**src/rtl/pc_unit_pkg.sv**
```systemverilog
// Shared types and constants for the program-counter unit.
// PC_UNIT_INT_EN (defined elsewhere) enables the interrupt path in pc_unit.
package pc_unit_pkg;

  typedef enum logic [2:0] {
    SRC_HOLD,
    SRC_INC,
    SRC_JMP,
    SRC_CALL,
    SRC_RET,
    SRC_INT
  } pc_src_e;

  // Sliced down to PC_W bits by the instantiating module.
  localparam logic [31:0] DEFAULT_INT_VEC = '1;

endpackage

```
**src/rtl/lifo_n.sv**
```systemverilog
// Return-address stack: W-bit entries, DEPTH deep, with occupancy count.
// Contents are deliberately not reset; only the occupancy is.
module lifo_n #(
  parameter int W     = 10,
  parameter int DEPTH = 8,
  parameter int AW    = $clog2(DEPTH),
  parameter int SP_W  = AW + 1
) (
  input  logic            i_clk,
  input  logic            i_rst_n,
  input  logic            i_push,
  input  logic            i_pop,
  input  logic [W-1:0]    i_din,
  output logic [W-1:0]    o_top,
  output logic [SP_W-1:0] o_sp,
  output logic            o_full,
  output logic            o_empty
);

  logic [W-1:0]    r_mem [DEPTH];
  logic [SP_W-1:0] r_sp;
  logic [AW-1:0]   w_wrIdx;
  logic [AW-1:0]   w_topIdx;
  logic            w_full;
  logic            w_empty;

  assign w_full   = (r_sp == SP_W'(DEPTH));
  assign w_empty  = (r_sp == '0);
  assign w_wrIdx  = r_sp[AW-1:0];
  assign w_topIdx = r_sp[AW-1:0] - AW'(1);

  always_ff @(posedge i_clk) begin
    if (i_push && !w_full) begin
      r_mem[w_wrIdx] <= i_din;
    end
  end

  always_ff @(posedge i_clk or negedge i_rst_n) begin
    if (!i_rst_n) begin
      r_sp <= '0;
    end else if (i_push && !w_full) begin
      r_sp <= r_sp + SP_W'(1);
    end else if (i_pop && !w_empty) begin
      r_sp <= r_sp - SP_W'(1);
    end
  end

  assign o_top   = r_mem[w_topIdx];
  assign o_sp    = r_sp;
  assign o_full  = w_full;
  assign o_empty = w_empty;

endmodule

```
**src/rtl/pc_unit.sv**
```systemverilog
// Program counter with jump/call/return, return stack and sticky error flags.
// Define PC_UNIT_INT_EN to add the level interrupt input and in-ISR tracking.
module pc_unit
  import pc_unit_pkg::*;
#(
  parameter int              PC_W    = 10,
  parameter int              DEPTH   = 8,
  parameter logic [PC_W-1:0] INT_VEC = DEFAULT_INT_VEC[PC_W-1:0],
  parameter int              SP_W    = $clog2(DEPTH) + 1
) (
  input  logic            i_clk,
  input  logic            i_reset,
  input  logic            i_en,
  input  logic            i_jump,
  input  logic            i_call,
  input  logic            i_ret,
  input  logic [PC_W-1:0] i_target,
`ifdef PC_UNIT_INT_EN
  input  logic            i_irq,
`endif
  input  logic            i_clr_err,
  output logic [PC_W-1:0] o_pc,
  output logic [SP_W-1:0] o_sp,
  output logic            o_full,
  output logic            o_empty,
  output logic            o_ovf,
  output logic            o_unf,
  output logic            o_in_isr
);

  logic [PC_W-1:0] r_pc;
  logic            r_ovf;
  logic            r_unf;
  logic [PC_W-1:0] w_pcInc;
  logic [PC_W-1:0] w_pcNext;
  logic [PC_W-1:0] w_top;
  logic [PC_W-1:0] w_pushData;
  logic            w_full;
  logic            w_empty;
  logic            w_push;
  logic            w_pop;
  logic            w_ovfEvent;
  logic            w_unfEvent;
  logic            w_irqAccept;
  logic            w_irqFull;
  pc_src_e         w_src;

  assign w_pcInc = r_pc + PC_W'(1);

`ifdef PC_UNIT_INT_EN
  logic r_inIsr;
  assign w_irqAccept = i_en && i_irq && !r_inIsr && !w_full;
  assign w_irqFull   = i_en && i_irq && !r_inIsr && w_full;

  always_ff @(posedge i_clk or negedge i_reset) begin
    if (!i_reset) begin
      r_inIsr <= 1'b0;
    end else if (w_src == SRC_INT) begin
      r_inIsr <= 1'b1;
    end else if (w_src == SRC_RET) begin
      r_inIsr <= 1'b0;
    end
  end
  assign o_in_isr = r_inIsr;
`else
  assign w_irqAccept = 1'b0;
  assign w_irqFull   = 1'b0;
  assign o_in_isr    = 1'b0;
`endif

  // A refused call or return stalls the PC rather than falling through.
  always_comb begin
    w_src      = SRC_HOLD;
    w_ovfEvent = w_irqFull;
    w_unfEvent = 1'b0;
    if (i_en) begin
      if (w_irqAccept) begin
        w_src = SRC_INT;
      end else if (i_ret) begin
        if (w_empty) w_unfEvent = 1'b1;
        else         w_src      = SRC_RET;
      end else if (i_call) begin
        if (w_full) w_ovfEvent = 1'b1;
        else        w_src      = SRC_CALL;
      end else if (i_jump) begin
        w_src = SRC_JMP;
      end else begin
        w_src = SRC_INC;
      end
    end
  end

  always_comb begin
    w_pcNext = r_pc;
    case (w_src)
      SRC_INC:  w_pcNext = w_pcInc;
      SRC_JMP:  w_pcNext = i_target;
      SRC_CALL: w_pcNext = i_target;
      SRC_RET:  w_pcNext = w_top;
      SRC_INT:  w_pcNext = INT_VEC;
      default:  w_pcNext = r_pc;
    endcase
  end

  // An interrupt saves the un-executed instruction; a call saves the next one.
  assign w_push     = (w_src == SRC_CALL) || (w_src == SRC_INT);
  assign w_pop      = (w_src == SRC_RET);
  assign w_pushData = (w_src == SRC_INT) ? r_pc : w_pcInc;

  lifo_n #(
    .W     (PC_W),
    .DEPTH (DEPTH)
  ) u_stack (
    .i_clk   (i_clk),
    .i_rst_n (i_reset),
    .i_push  (w_push),
    .i_pop   (w_pop),
    .i_din   (w_pushData),
    .o_top   (w_top),
    .o_sp    (o_sp),
    .o_full  (w_full),
    .o_empty (w_empty)
  );

  always_ff @(posedge i_clk or negedge i_reset) begin
    if (!i_reset) begin
      r_pc  <= '0;
      r_ovf <= 1'b0;
      r_unf <= 1'b0;
    end else begin
      r_pc  <= w_pcNext;
      r_ovf <= (r_ovf && !i_clr_err) || w_ovfEvent;
      r_unf <= (r_unf && !i_clr_err) || w_unfEvent;
    end
  end

  assign o_pc    = r_pc;
  assign o_full  = w_full;
  assign o_empty = w_empty;
  assign o_ovf   = r_ovf;
  assign o_unf   = r_unf;

endmodule

```
**config.mk**
```make
export PLATFORM = asap7
export DESIGN_NAME = pc_unit
export DESIGN_NICKNAME = d
export VERILOG_FILES = /design/src/rtl/pc_unit_pkg.sv /design/src/rtl/lifo_n.sv /design/src/rtl/pc_unit.sv
export SDC_FILE = /design/constraint.sdc
export NUM_CORES = 1
export LEC_CHECK = 0
export BUFFER_PORTS_ARGS = -buffer_cell BUFx2_ASAP7_75t_R
export CAP_MARGIN = 10
export CORE_UTILIZATION = 32
export CORNER = BC
export DETAILED_ROUTE_END_ITERATION = 12
export GPL_ROUTABILITY_DRIVEN = 1
export PLACE_DENSITY_LB_ADDON = 0.08
export SLEW_MARGIN = 20
export SYNTH_ARGS = -nofsm -noshare
export SYNTH_HDL_FRONTEND = slang
export SYNTH_SLANG_ARGS = --single-unit
```
**constraint.sdc**
```tcl
# times in ps, capacitances in fF
create_clock -name i_clk -period 270 [get_ports i_clk]
set_input_delay 27 -clock i_clk [delete_from_list [all_inputs] [get_ports i_clk]]
set_output_delay 27 -clock i_clk [all_outputs]
set_load 5 [all_outputs]
```
==> run metrics, run 1 <==
result of the run=finished clean; register area=29.4 sq um; sequential element share of the synthesized area=41.2%; M3 layer usage reported by global route=roughly an eighth; vias in the first global route=4,339; Detailed Routing Iterations Pass 1=2; post-synthesis sequential element count=96; largest net degree at the start of global routing=just over 40; XOR/XNOR share of the synthesized area=2.52%; root buffer selected by CTS=BUFx4; class of the most critical hold timing path=primary input to async pin; combined area of the multi-input logic cells=between 30 and 40 sq um; achievable clock frequency=4.16 GHz; Worst Reg-to-Reg Cells=7; diode count=0; M4 track demand over resource in global routing=approximately 1.4%; worst setup path start=u_stack.o_sp[1]$_DFFE_PN0P_; sum of negative setup slack=0 ps; Max Root-Sink Buffers=2; Layout fillers=about 1,100; register clock-pin slew on the reported worst setup and hold paths=between 20 and 25 ps; Setup Viol. Count Final=0; height of the die=16.9 um; critical path startpoint category=flip-flop; Slew Limit Fails=0; Adder-Cell Fraction of Synth Area=0.286%; Critical Path AT=277 ps; Netlist cell types=32; setup repair after global routing missed its margin=no; M2 Use GR=approximately 17%; cell area after layout=79.0 sq um; combinational family with the most area after synthesis=simple AND/OR/NAND/NOR gates; most frequent standard cell in the layout excluding fill and tap cells=NAND2x1; vias per std cell=6.79; worst reg2reg setup slack=29 ps; Mean Syn Cell Area=0.129 sq um; placed wire-length estimate=approximately 1.1 mm; Total Routing Usage GR=6.76%; layout net count=614; floorplan core area=217 sq um; most common flop cell mapped by yosys=DFFHQNx1; endpoint kind of the worst setup timing path=flip-flop; average routed wire per standard cell=2.19 um; Max transition margin=65.0%; effective utilization at floorplan=between 30% and 40%; share of the synthesized area in compound gates (AO/OA/AOI/OAI)=23.4%; Worst Hold Slack=3.35 ps; Hold Violations, Final=0; standard-cell row count=54; io pins=36; synthesis-to-layout area growth=10.8%; clock net sink count=between 90 and 100; drt drc=0; horizontal extent of the die=16.9 um; maximum vdd drop=0.00996 V; area after detailed placement=75.8 sq um; period utilization=slightly below 90%; Post-Synthesis Cell Area=a little over 70 sq um; Die Outline Area=about 290 sq um; Pleak=roughly 48 nW; maximum level of the CTS H-tree=3; Reg-to-Reg End=o_pc[5]$_DFFE_PN0P_; Routed Antenna Nets=0; share of async-settable or async-resettable flops after synthesis=roughly 17%; # Post-CTS Setup Buffers=0; highest-count cells in the layout ignoring fill and taps=129 x NAND2x1, 89 x OA21x2, 80 x DFFHQNx1; Setup Crit Path Kind=flip-flop to flip-flop; last element of the critical path=o_pc[5]$_DFFE_PN0P_; synthesized netlist cell count=551; routed wire length=1.55 mm; worst-path fanout max=40; Synth warnings=1; area fraction in and, or, nand and nor cells after synthesis=a little under a quarter; sum of internal, switching and leakage power=0.00312 W; clock skew after layout=~3.9 ps; required time of the critical path=306 ps; # Max-Cap Violations=0; number of buffers inserted during clock tree synthesis=9; total via count after detailed routing=4,815; gr ovfl total=0; share of final-layout standard cells stronger than drive strength 1=38.1%; Routability Congestion=0.530; CTS tree=done; worst-margin pin slew=112 ps; later-pin clock latency in the skew report=~50 ps; Critical R2R Launch=u_stack.o_sp[1]$_DFFE_PN0P_; busiest layer in global routing=M2; # port buffers=34; First DRT Iteration DRCs=109; wire length of the first global-routing pass=2.39 mm; total power divided by cell area=roughly 39,000 mW/mm^2; Min Clock Period, post-route=241 ps
[timing repair]
item,CTS,global route
gates resized for setup,0,0
hold buffers,6,1
hold endpoints to repair,19,1
endpoints found under the setup margin,0,0
[synth_stat cells, types with 4 or more instances]
library cell | count | area share [%]
DFFASRHQNx1 | 16 | 8.5
OA211x2 | 41 | 6.7
OR3x1 | 22 | 2.7
INVx1 | 58 | 3.6
AND2x2 | 6 | 0.74
NAND2x1 | 129 | 16
AND3x1 | 11 | 1.3
AO221x1 | 10 | 2.0
BUFx3 | 5 | 0.61
AO21x1 | 5 | 0.61
BUFx2 | 26 | 2.7
DFFHQNx1 | 80 | 33
NOR2x1 | 4 | 0.49
OR4x1 | 9 | 1.3
XNOR2x2 | 8 | 1.8
BUFx6f | 7 | 1.4
OA21x2 | 89 | 13
[metal layers]
layer  routed length [um]  share of wire, %
M2                    726                47
M3                    721                46
M4                     75               4.8
M5                     31               2.0
M6                      0                 0
M7                      0                 0
[flip-flops by register name, summed over array words and instances, names as in the netlist]
| signal | count |
|---|---|
| o_ovf | 1 |
| o_pc | 10 |
| u_stack.r_mem | 80 |
| u_stack.o_sp | 4 |
| o_unf | 1 |
[worst min-delay path by stage]
stage | from | end | slack [ps] | depth (start not counted)
2_1_floorplan | i_reset | o_ovf$_DFF_PN0_ | 10 | 0
3_3_place_gp | i_reset | o_pc[8]$_DFFE_PN0P_ | 35 | 1
3_5_place_dp | i_reset | o_pc[8]$_DFFE_PN0P_ | 35 | 1
4_1_cts | i_clr_err | o_ovf$_DFF_PN0_ | 0.3 | 4
5_1_grt | i_call | o_ovf$_DFF_PN0_ | 0.9 | 3
6_report | i_reset | o_pc[6]$_DFFE_PN0P_ | 3 | 3
[final cells by class]
class                           count  area share, %
Tie cell                           17          0.942
Tap cell                          108           3.99
Inverter                           61           3.43
Multi-Input combinational cell    353           45.1
Sequential cell                    96           37.2
Timing Repair Buffer               58           5.96
Clock inverter                      1         0.0923
Clock buffer                       15           3.21
[cells by family (layout without fill, tap and decap cells)]
family          Yosys count  after routing
fa+ha+maj                 1              1
other cells               2             17
compound gates          153            153
xor+xnor                 11             11
flops                    96             96
buf+inv                 100            135
simple gates            188            188
[through the flow]
stage / util (%) / worst slack (ps) / std cells
2_1_floorplan: - / 54.0 / 566
3_3_place_gp: 35.0 / 39.6 / 686
3_5_place_dp: 35.0 / 39.8 / 686
4_1_cts: 36.4 / 35.7 / 708
5_1_grt: 36.5 / 23.6 / 709
6_report: 36.5 / 29.3 / 709
[where the power goes]
part | switching, W | internal, W | total [W]
clock network | 0.000192 | 0.000251 | 0.000443
registers | 0.000219 | 0.000979 | 0.00120
logic | 0.000698 | 0.000778 | 0.00148
total | 0.00111 | 0.00201 | 0.00312
[critical path: stages (launching register included)]
cell and delay [ps]:
DFFASRHQNx1 56, BUFx3 31, BUFx6f 28, NAND2x1 19, OA211x2 22, OR3x1 12
AND3x1 21, OA21x2 18
No activity file was read; power rests on OpenSTA's default activity.
==> inputs of run 2 (changes only) <==
--- a/config.mk
+++ b/config.mk
@@ -11,7 +11,7 @@
 export CORNER = BC
 export DETAILED_ROUTE_END_ITERATION = 12
 export GPL_ROUTABILITY_DRIVEN = 1
-export PLACE_DENSITY_LB_ADDON = 0.08
+export PLACE_DENSITY = 0.55
 export SLEW_MARGIN = 20
 export SYNTH_ARGS = -nofsm -noshare
 export SYNTH_HDL_FRONTEND = slang
==> run metrics, run 2 (synthesized netlist as in run 1, its figures left out) <==
root buffer selected by CTS=BUFx4 (unchanged); Worst Reg-to-Reg Cells=7 (unchanged); worst setup path start=u_stack.o_sp[1]$_DFFE_PN0P_ (unchanged); Die Outline Area=286 sq um (unchanged); total via count after detailed routing=4,826 (was 4,815); maximum vdd drop=0.00730 V (was 0.00996 V); endpoint kind of the worst setup timing path=output port (was flip-flop); slowest stage cell on the critical path=DFFASRHQNx1 (unchanged); Critical Path AT=198 ps (was 277 ps); height of the die=16.9 um (unchanged); worst-path fanout max=19 (was 40); vias in the first global route=4,425 (was 4,339); largest net degree at the start of global routing=25 (was 41); wire length of the first global-routing pass=2.30 mm (was 2.39 mm); most frequent standard cell in the layout excluding fill and tap cells=NAND2x1 (unchanged); # resized after CTS=0 (unchanged); register area=29.4 sq um (unchanged); layout net count=617 (was 614); Setup Viol. Count Final=0 (unchanged); Setup Crit Path Kind=flip-flop to output port (was flip-flop to flip-flop); number of buffers inserted during clock tree synthesis=9 (unchanged); # Max-Cap Violations=0 (unchanged); floorplan core area=217 sq um (unchanged); critical path startpoint category=flip-flop (unchanged); gr ovfl total=0 (unchanged); share of final-layout standard cells stronger than drive strength 1=38.4% (was 38.1%); Critical Path Max Stage Delay=66 ps (was 56 ps); # port buffers=34 (unchanged); Routability Congestion=0.558 (was 0.530); Slew Limit Fails=0 (unchanged); CTS tree=done (unchanged); Layout fillers=1,041 (was 1,059); setup repair after global routing missed its margin=no (unchanged); routed wire length=1.48 mm (was 1.55 mm); Max transition margin=80.1% (was 65.0%); Critical R2R Launch=u_stack.o_sp[1]$_DFFE_PN0P_ (unchanged); later-pin clock latency in the skew report=51 ps (was 50 ps); horizontal extent of the die=16.9 um (unchanged); average routed wire per standard cell=2.07 um (was 2.19 um); maximum level of the CTS H-tree=3 (unchanged); synthesis-to-layout area growth=10.7% (was 10.8%); last element of the critical path=o_sp[1] (was o_pc[5]$_DFFE_PN0P_); worst-margin pin slew=63.7 ps (was 112 ps); period utilization=83.5% (was 89.1%); Pleak=47.4 nW (was 47.6 nW); combined area of the multi-input logic cells=35.6 sq um (unchanged); io pins=36 (unchanged); total power divided by cell area=39,100 mW/mm^2 (was 39,500 mW/mm^2); register clock-pin slew on the reported worst setup and hold paths=23 ps (was 22 ps); area after detailed placement=76.2 sq um (was 75.8 sq um); standard-cell row count=54 (unchanged); CP top delay family=buffers and inverters (unchanged); sum of negative setup slack=0 ps (unchanged); Reg-to-Reg End=o_pc[5]$_DFFE_PN0P_ (unchanged); required time of the critical path=243 ps (was 306 ps); Hold Violations, Final=0 (unchanged); highest-count cells in the layout ignoring fill and taps=129 x NAND2x1, 89 x OA21x2, 80 x DFFHQNx1 (unchanged); vias per std cell=6.78 (was 6.79); clock net sink count=96 (unchanged); First DRT Iteration DRCs=85 (was 109); cells along the critical path=BUFx3 > INVx2 > BUFx2 (was BUFx3 > BUFx6f > NAND2x1 > OA211x2 > OR3x1 > AND3x1 > OA21x2); placed wire-length estimate=1.00 mm (was 1.05 mm); number of flip-flops in the largest register=80 (unchanged); sum of buffers and inverters on the critical path=3 (was 2); Max Root-Sink Buffers=2 (unchanged); result of the run=finished clean (unchanged); diode count=0 (unchanged); cell area after layout=79.0 sq um (about the same); drt drc=0 (unchanged); Detailed Routing Iterations Pass 1=4 (was 2); Total Routing Usage GR=6.41% (was 6.76%); total number of cells along the worst setup path=3 (was 7); clock skew after layout=4.12 ps (was 3.90 ps); class of the most critical hold timing path=primary input to async pin (unchanged); worst reg2reg setup slack=47 ps (was 29 ps); Largest Register=u_stack.r_mem (unchanged); achievable clock frequency=4.44 GHz (was 4.16 GHz); Min Clock Period, post-route=225 ps (was 241 ps); effective utilization at floorplan=32.9% (unchanged); Routed Antenna Nets=0 (unchanged)
## run 2: cell types whose count changed in the layout (fill, tap and decap cells not counted)
| cell | change |
|---|---|
| BUFx3 | +2 |
| BUFx24 | -1 |
| BUFx6f | +1 |
| INVx5 | +1 |
## run 2: final cells by class
| cell class | instances | area share (%) |
|---|---|---|
| Timing Repair Buffer | 61 | 6.37 |
| Clock buffer | 14 | 2.66 |
| Sequential cell | 96 | 37.2 |
| Tap cell | 108 | 3.99 |
| Inverter | 61 | 3.43 |
| Multi-Input combinational cell | 353 | 45.2 |
| Clock inverter | 2 | 0.222 |
| Tie cell | 17 | 0.942 |
## run 2: report_power, final
group / internal [W] / switching, W
registers: 0.000979 / 0.000222
clock network: 0.000205 / 0.000191
logic: 0.000788 / 0.000698
## run 2: layer usage
metal,wire length [um],vias up,track usage (%)
M5,35,0,1.47
M7,0,-,0
M6,0,0,0
M1,-,1904,-
M4,98,35,1.68
M3,693,213,12.5
M2,649,2674,15.5
## run 2: repair_timing
action,in CTS,in global routing
hold buffers,7,0
setup buffers,0,0
setup endpoints to repair,0,0
endpoints found under the hold margin,19,0
## run 2: per-stage QoR
stage | hold slack (ps) | power, W | util (%) | setup slack, ps | std cells
after floorplan | 10.1 | 0.00253 | - | 54.0 | 566
after global placement | 35.2 | 0.00270 | 35.2 | 53.5 | 689
after detailed placement | 35.4 | 0.00271 | 35.2 | 51.0 | 689
after CTS | 1.85 | 0.00309 | 36.5 | 44.0 | 712
after global routing | 1.10 | 0.00319 | 36.5 | 37.3 | 712
final | 2.46 | 0.00308 | 36.5 | 44.6 | 712
## run 2: worst reg2reg max path, stage by stage, from the launching register on
cell and delay [ps]:
DFFASRHQNx1 66, BUFx6f 29, BUFx6f 25, NAND2x1 19, OA211x2 20, OR3x1 12
AND3x1 21, OA21x2 18
## run 2: how the worst min path moves through the flow
stage | from | end | slack, ps | cells past startpoint
4_1_cts | i_reset | o_pc[2]$_DFFE_PN0P_ | 2 | 3
3_3_place_gp | i_reset | o_pc[2]$_DFFE_PN0P_ | 35 | 1
5_1_grt | i_reset | o_pc[0]$_DFFE_PN0P_ | 1 | 3
3_5_place_dp | i_reset | o_pc[2]$_DFFE_PN0P_ | 35 | 1
6_report | i_reset | o_pc[3]$_DFFE_PN0P_ | 2 | 3
2_1_floorplan | i_reset | o_ovf$_DFF_PN0_ | 10 | 0
==> inputs of run 3 (changes only) <==
==> constraint.sdc (replaced) <==
# times in ps, capacitances in fF
create_clock -name i_clk -period 220 [get_ports i_clk]
set_input_delay 22 -clock i_clk [delete_from_list [all_inputs] [get_ports i_clk]]
set_output_delay 22 -clock i_clk [all_outputs]
set_load 5 [all_outputs]
==> run metrics, run 3 (synthesized netlist as in run 1, its figures left out) <==
result of the run=finished clean (unchanged); worst-path fanout max=6 (was 19); placed wire-length estimate=1.04 mm (was 1.00 mm); Max transition margin=81.0% (was 80.1%); maximum level of the CTS H-tree=3 (unchanged); largest net degree at the start of global routing=25 (unchanged); drt drc=0 (unchanged); # port buffers=34 (unchanged); period utilization=97.0%; number of buffers inserted during clock tree synthesis=9 (unchanged); later-pin clock latency in the skew report=50 ps (was 51 ps); Min Clock Period, post-route=213 ps; Setup Viol. Count Final=0 (unchanged); First DRT Iteration DRCs=123 (was 85); most frequent standard cell in the layout excluding fill and tap cells=NAND2x1 (unchanged); number of flip-flops in the largest register=80 (unchanged); Max Root-Sink Buffers=2 (unchanged); io pins=36 (unchanged); register clock-pin slew on the reported worst setup and hold paths=22 ps (was 23 ps); CTS tree=done (unchanged); total power divided by cell area=47,900 mW/mm^2 (was 39,100 mW/mm^2); Critical Path AT=252 ps (was 198 ps); clock net sink count=96 (unchanged); achievable clock frequency=roughly 4.7 GHz; setup repair after global routing missed its margin=no (unchanged); wire length of the first global-routing pass=2.30 mm (about the same); # resized after CTS=0 (unchanged); Detailed Routing Iterations Pass 1=3 (was 4); least setup slack across all paths after layout=6.55 ps (was 44.6 ps); total via count after detailed routing=5,000 (was 4,826); horizontal extent of the die=16.9 um (unchanged); critical path startpoint category=flip-flop (unchanged); share of final-layout standard cells stronger than drive strength 1=40.4% (was 38.4%); height of the die=16.9 um (unchanged); worst reg2reg setup slack=7 ps (was 47 ps); number of standard cells in the layout, taps in and fillers out=732 (was 712); highest-count cells in the layout ignoring fill and taps=129 x NAND2x1, 89 x OA21x2, 80 x DFFHQNx1 (unchanged); Routability Congestion=0.555 (was 0.558); Layout fillers=1,037 (was 1,041); worst-margin pin slew=60.9 ps (was 63.7 ps); Total Routing Usage GR=6.38% (was 6.41%); endpoint kind of the worst setup timing path=flip-flop (was output port); synthesis-to-layout area growth=13.6% (was 10.7%); standard-cell row count=54 (unchanged); class of the most critical hold timing path=primary input to flip-flop (was primary input to async pin); effective utilization at floorplan=32.9% (unchanged); Largest Register=u_stack.r_mem (unchanged); root buffer selected by CTS=BUFx4 (unchanged); Routed Antenna Nets=0 (unchanged); # Max-Cap Violations=0 (unchanged); Die Outline Area=286 sq um (unchanged); maximum vdd drop=0.00972 V (was 0.00730 V); placed cell count=702 (was 689); vias in the first global route=4,508 (was 4,425); average routed wire per standard cell=2.03 um (was 2.07 um); Setup Crit Path Kind=flip-flop to flip-flop (was flip-flop to output port); Slew Limit Fails=0 (unchanged); utilization after layout=37.4% (was 36.5%); routed wire length=1.49 mm (was 1.48 mm); sum of negative setup slack=0 ps (unchanged); vias per std cell=6.83 (was 6.78); layout net count=637 (was 617); required time of the critical path=259 ps (was 243 ps); floorplan core area=217 sq um (unchanged); placement-stage worst setup slack=9.08 ps (was 51.0 ps); Hold Violations, Final=0 (unchanged); gr ovfl total=0 (unchanged); Pleak=49.4 nW (was 47.4 nW); clock skew after layout=3.43 ps (was 4.12 ps); diode count=0 (unchanged)
run 3: cell count changes in the layout (fill, tap and decap cells not counted):
cell / delta
INVx3: -1
BUFx2: +8
BUFx3: +10
BUFx4f: -2
BUFx12: +2
BUFx6f: +3
run 3: final timing paths:
| check | start | to | cells after the start |
|---|---|---|---|
| setup / recovery | u_stack.o_sp[1]$_DFFE_PN0P_ | u_stack.o_sp[2]$_DFFE_PN0P_ | 6 |
| hold / removal | i_target[0] | o_pc[0]$_DFFE_PN0P_ | 3 |
| setup reg to reg | u_stack.o_sp[1]$_DFFE_PN0P_ | u_stack.o_sp[2]$_DFFE_PN0P_ | 6 |
| hold reg to reg | u_stack.r_mem[6][2]$_DFFE_PP_ | u_stack.r_mem[6][2]$_DFFE_PP_ | 2 |
| max in group asynchronous | i_reset | o_pc[5]$_DFFE_PN0P_ | 4 |
| min in group asynchronous | i_reset | o_pc[0]$_DFFE_PN0P_ | 4 |
run 3: repair_timing:
item,CTS,global route
setup buffers,0,0
hold buffers,11,3
hold endpoints to repair,19,3
run 3: stage by stage:
step	instance area [sq um]	total power [W]	hold WS, ps
final	81.0	0.00388	2.75
after global routing	81.0	0.00401	0.142
after CTS	80.8	0.00389	1.05
after detailed placement	77.5	0.00338	30.0
after global placement	77.5	0.00337	29.8
after floorplan	72.0	0.00311	5.10
run 3: cell type report:
cell class	count	area [sq um]	share of cell area (%)
clock buffer	15	2.41	2.97
clock inverter	1	0.102	0.126
inverter	61	2.71	3.35
multi-input combinational	353	35.6	44.0
sequential	96	29.4	36.3
tap	108	3.15	3.89
tie	17	0.744	0.918
timing repair buffer	81	6.85	8.46
run 3: critical path, stage by stage (launching register included):
cell and delay, ps:
DFFASRHQNx1 67, NAND3x2 29, NOR2x1 15, OR2x2 24, FAx1 23, OA21x2 23
XNOR2x2 20
run 3: layer usage:
metal / wire length (um) / vias to the layer above / GRT usage (%)
M1: - / 1946 / -
M7: 0 / - / 0
M2: 650 / 2801 / 15.2
M6: 0 / 0 / 0
M4: 91 / 34 / 1.70
M3: 709 / 219 / 12.7
M5: 35 / 0 / 1.35
run 3: power breakdown:
part	internal, W	switching (W)	total (W)	leakage, nW
sequential	0.00120	0.000265	0.00147	13.0
clock	0.000295	0.000230	0.000524	2.22
combinational	0.00101	0.000874	0.00189	34.1
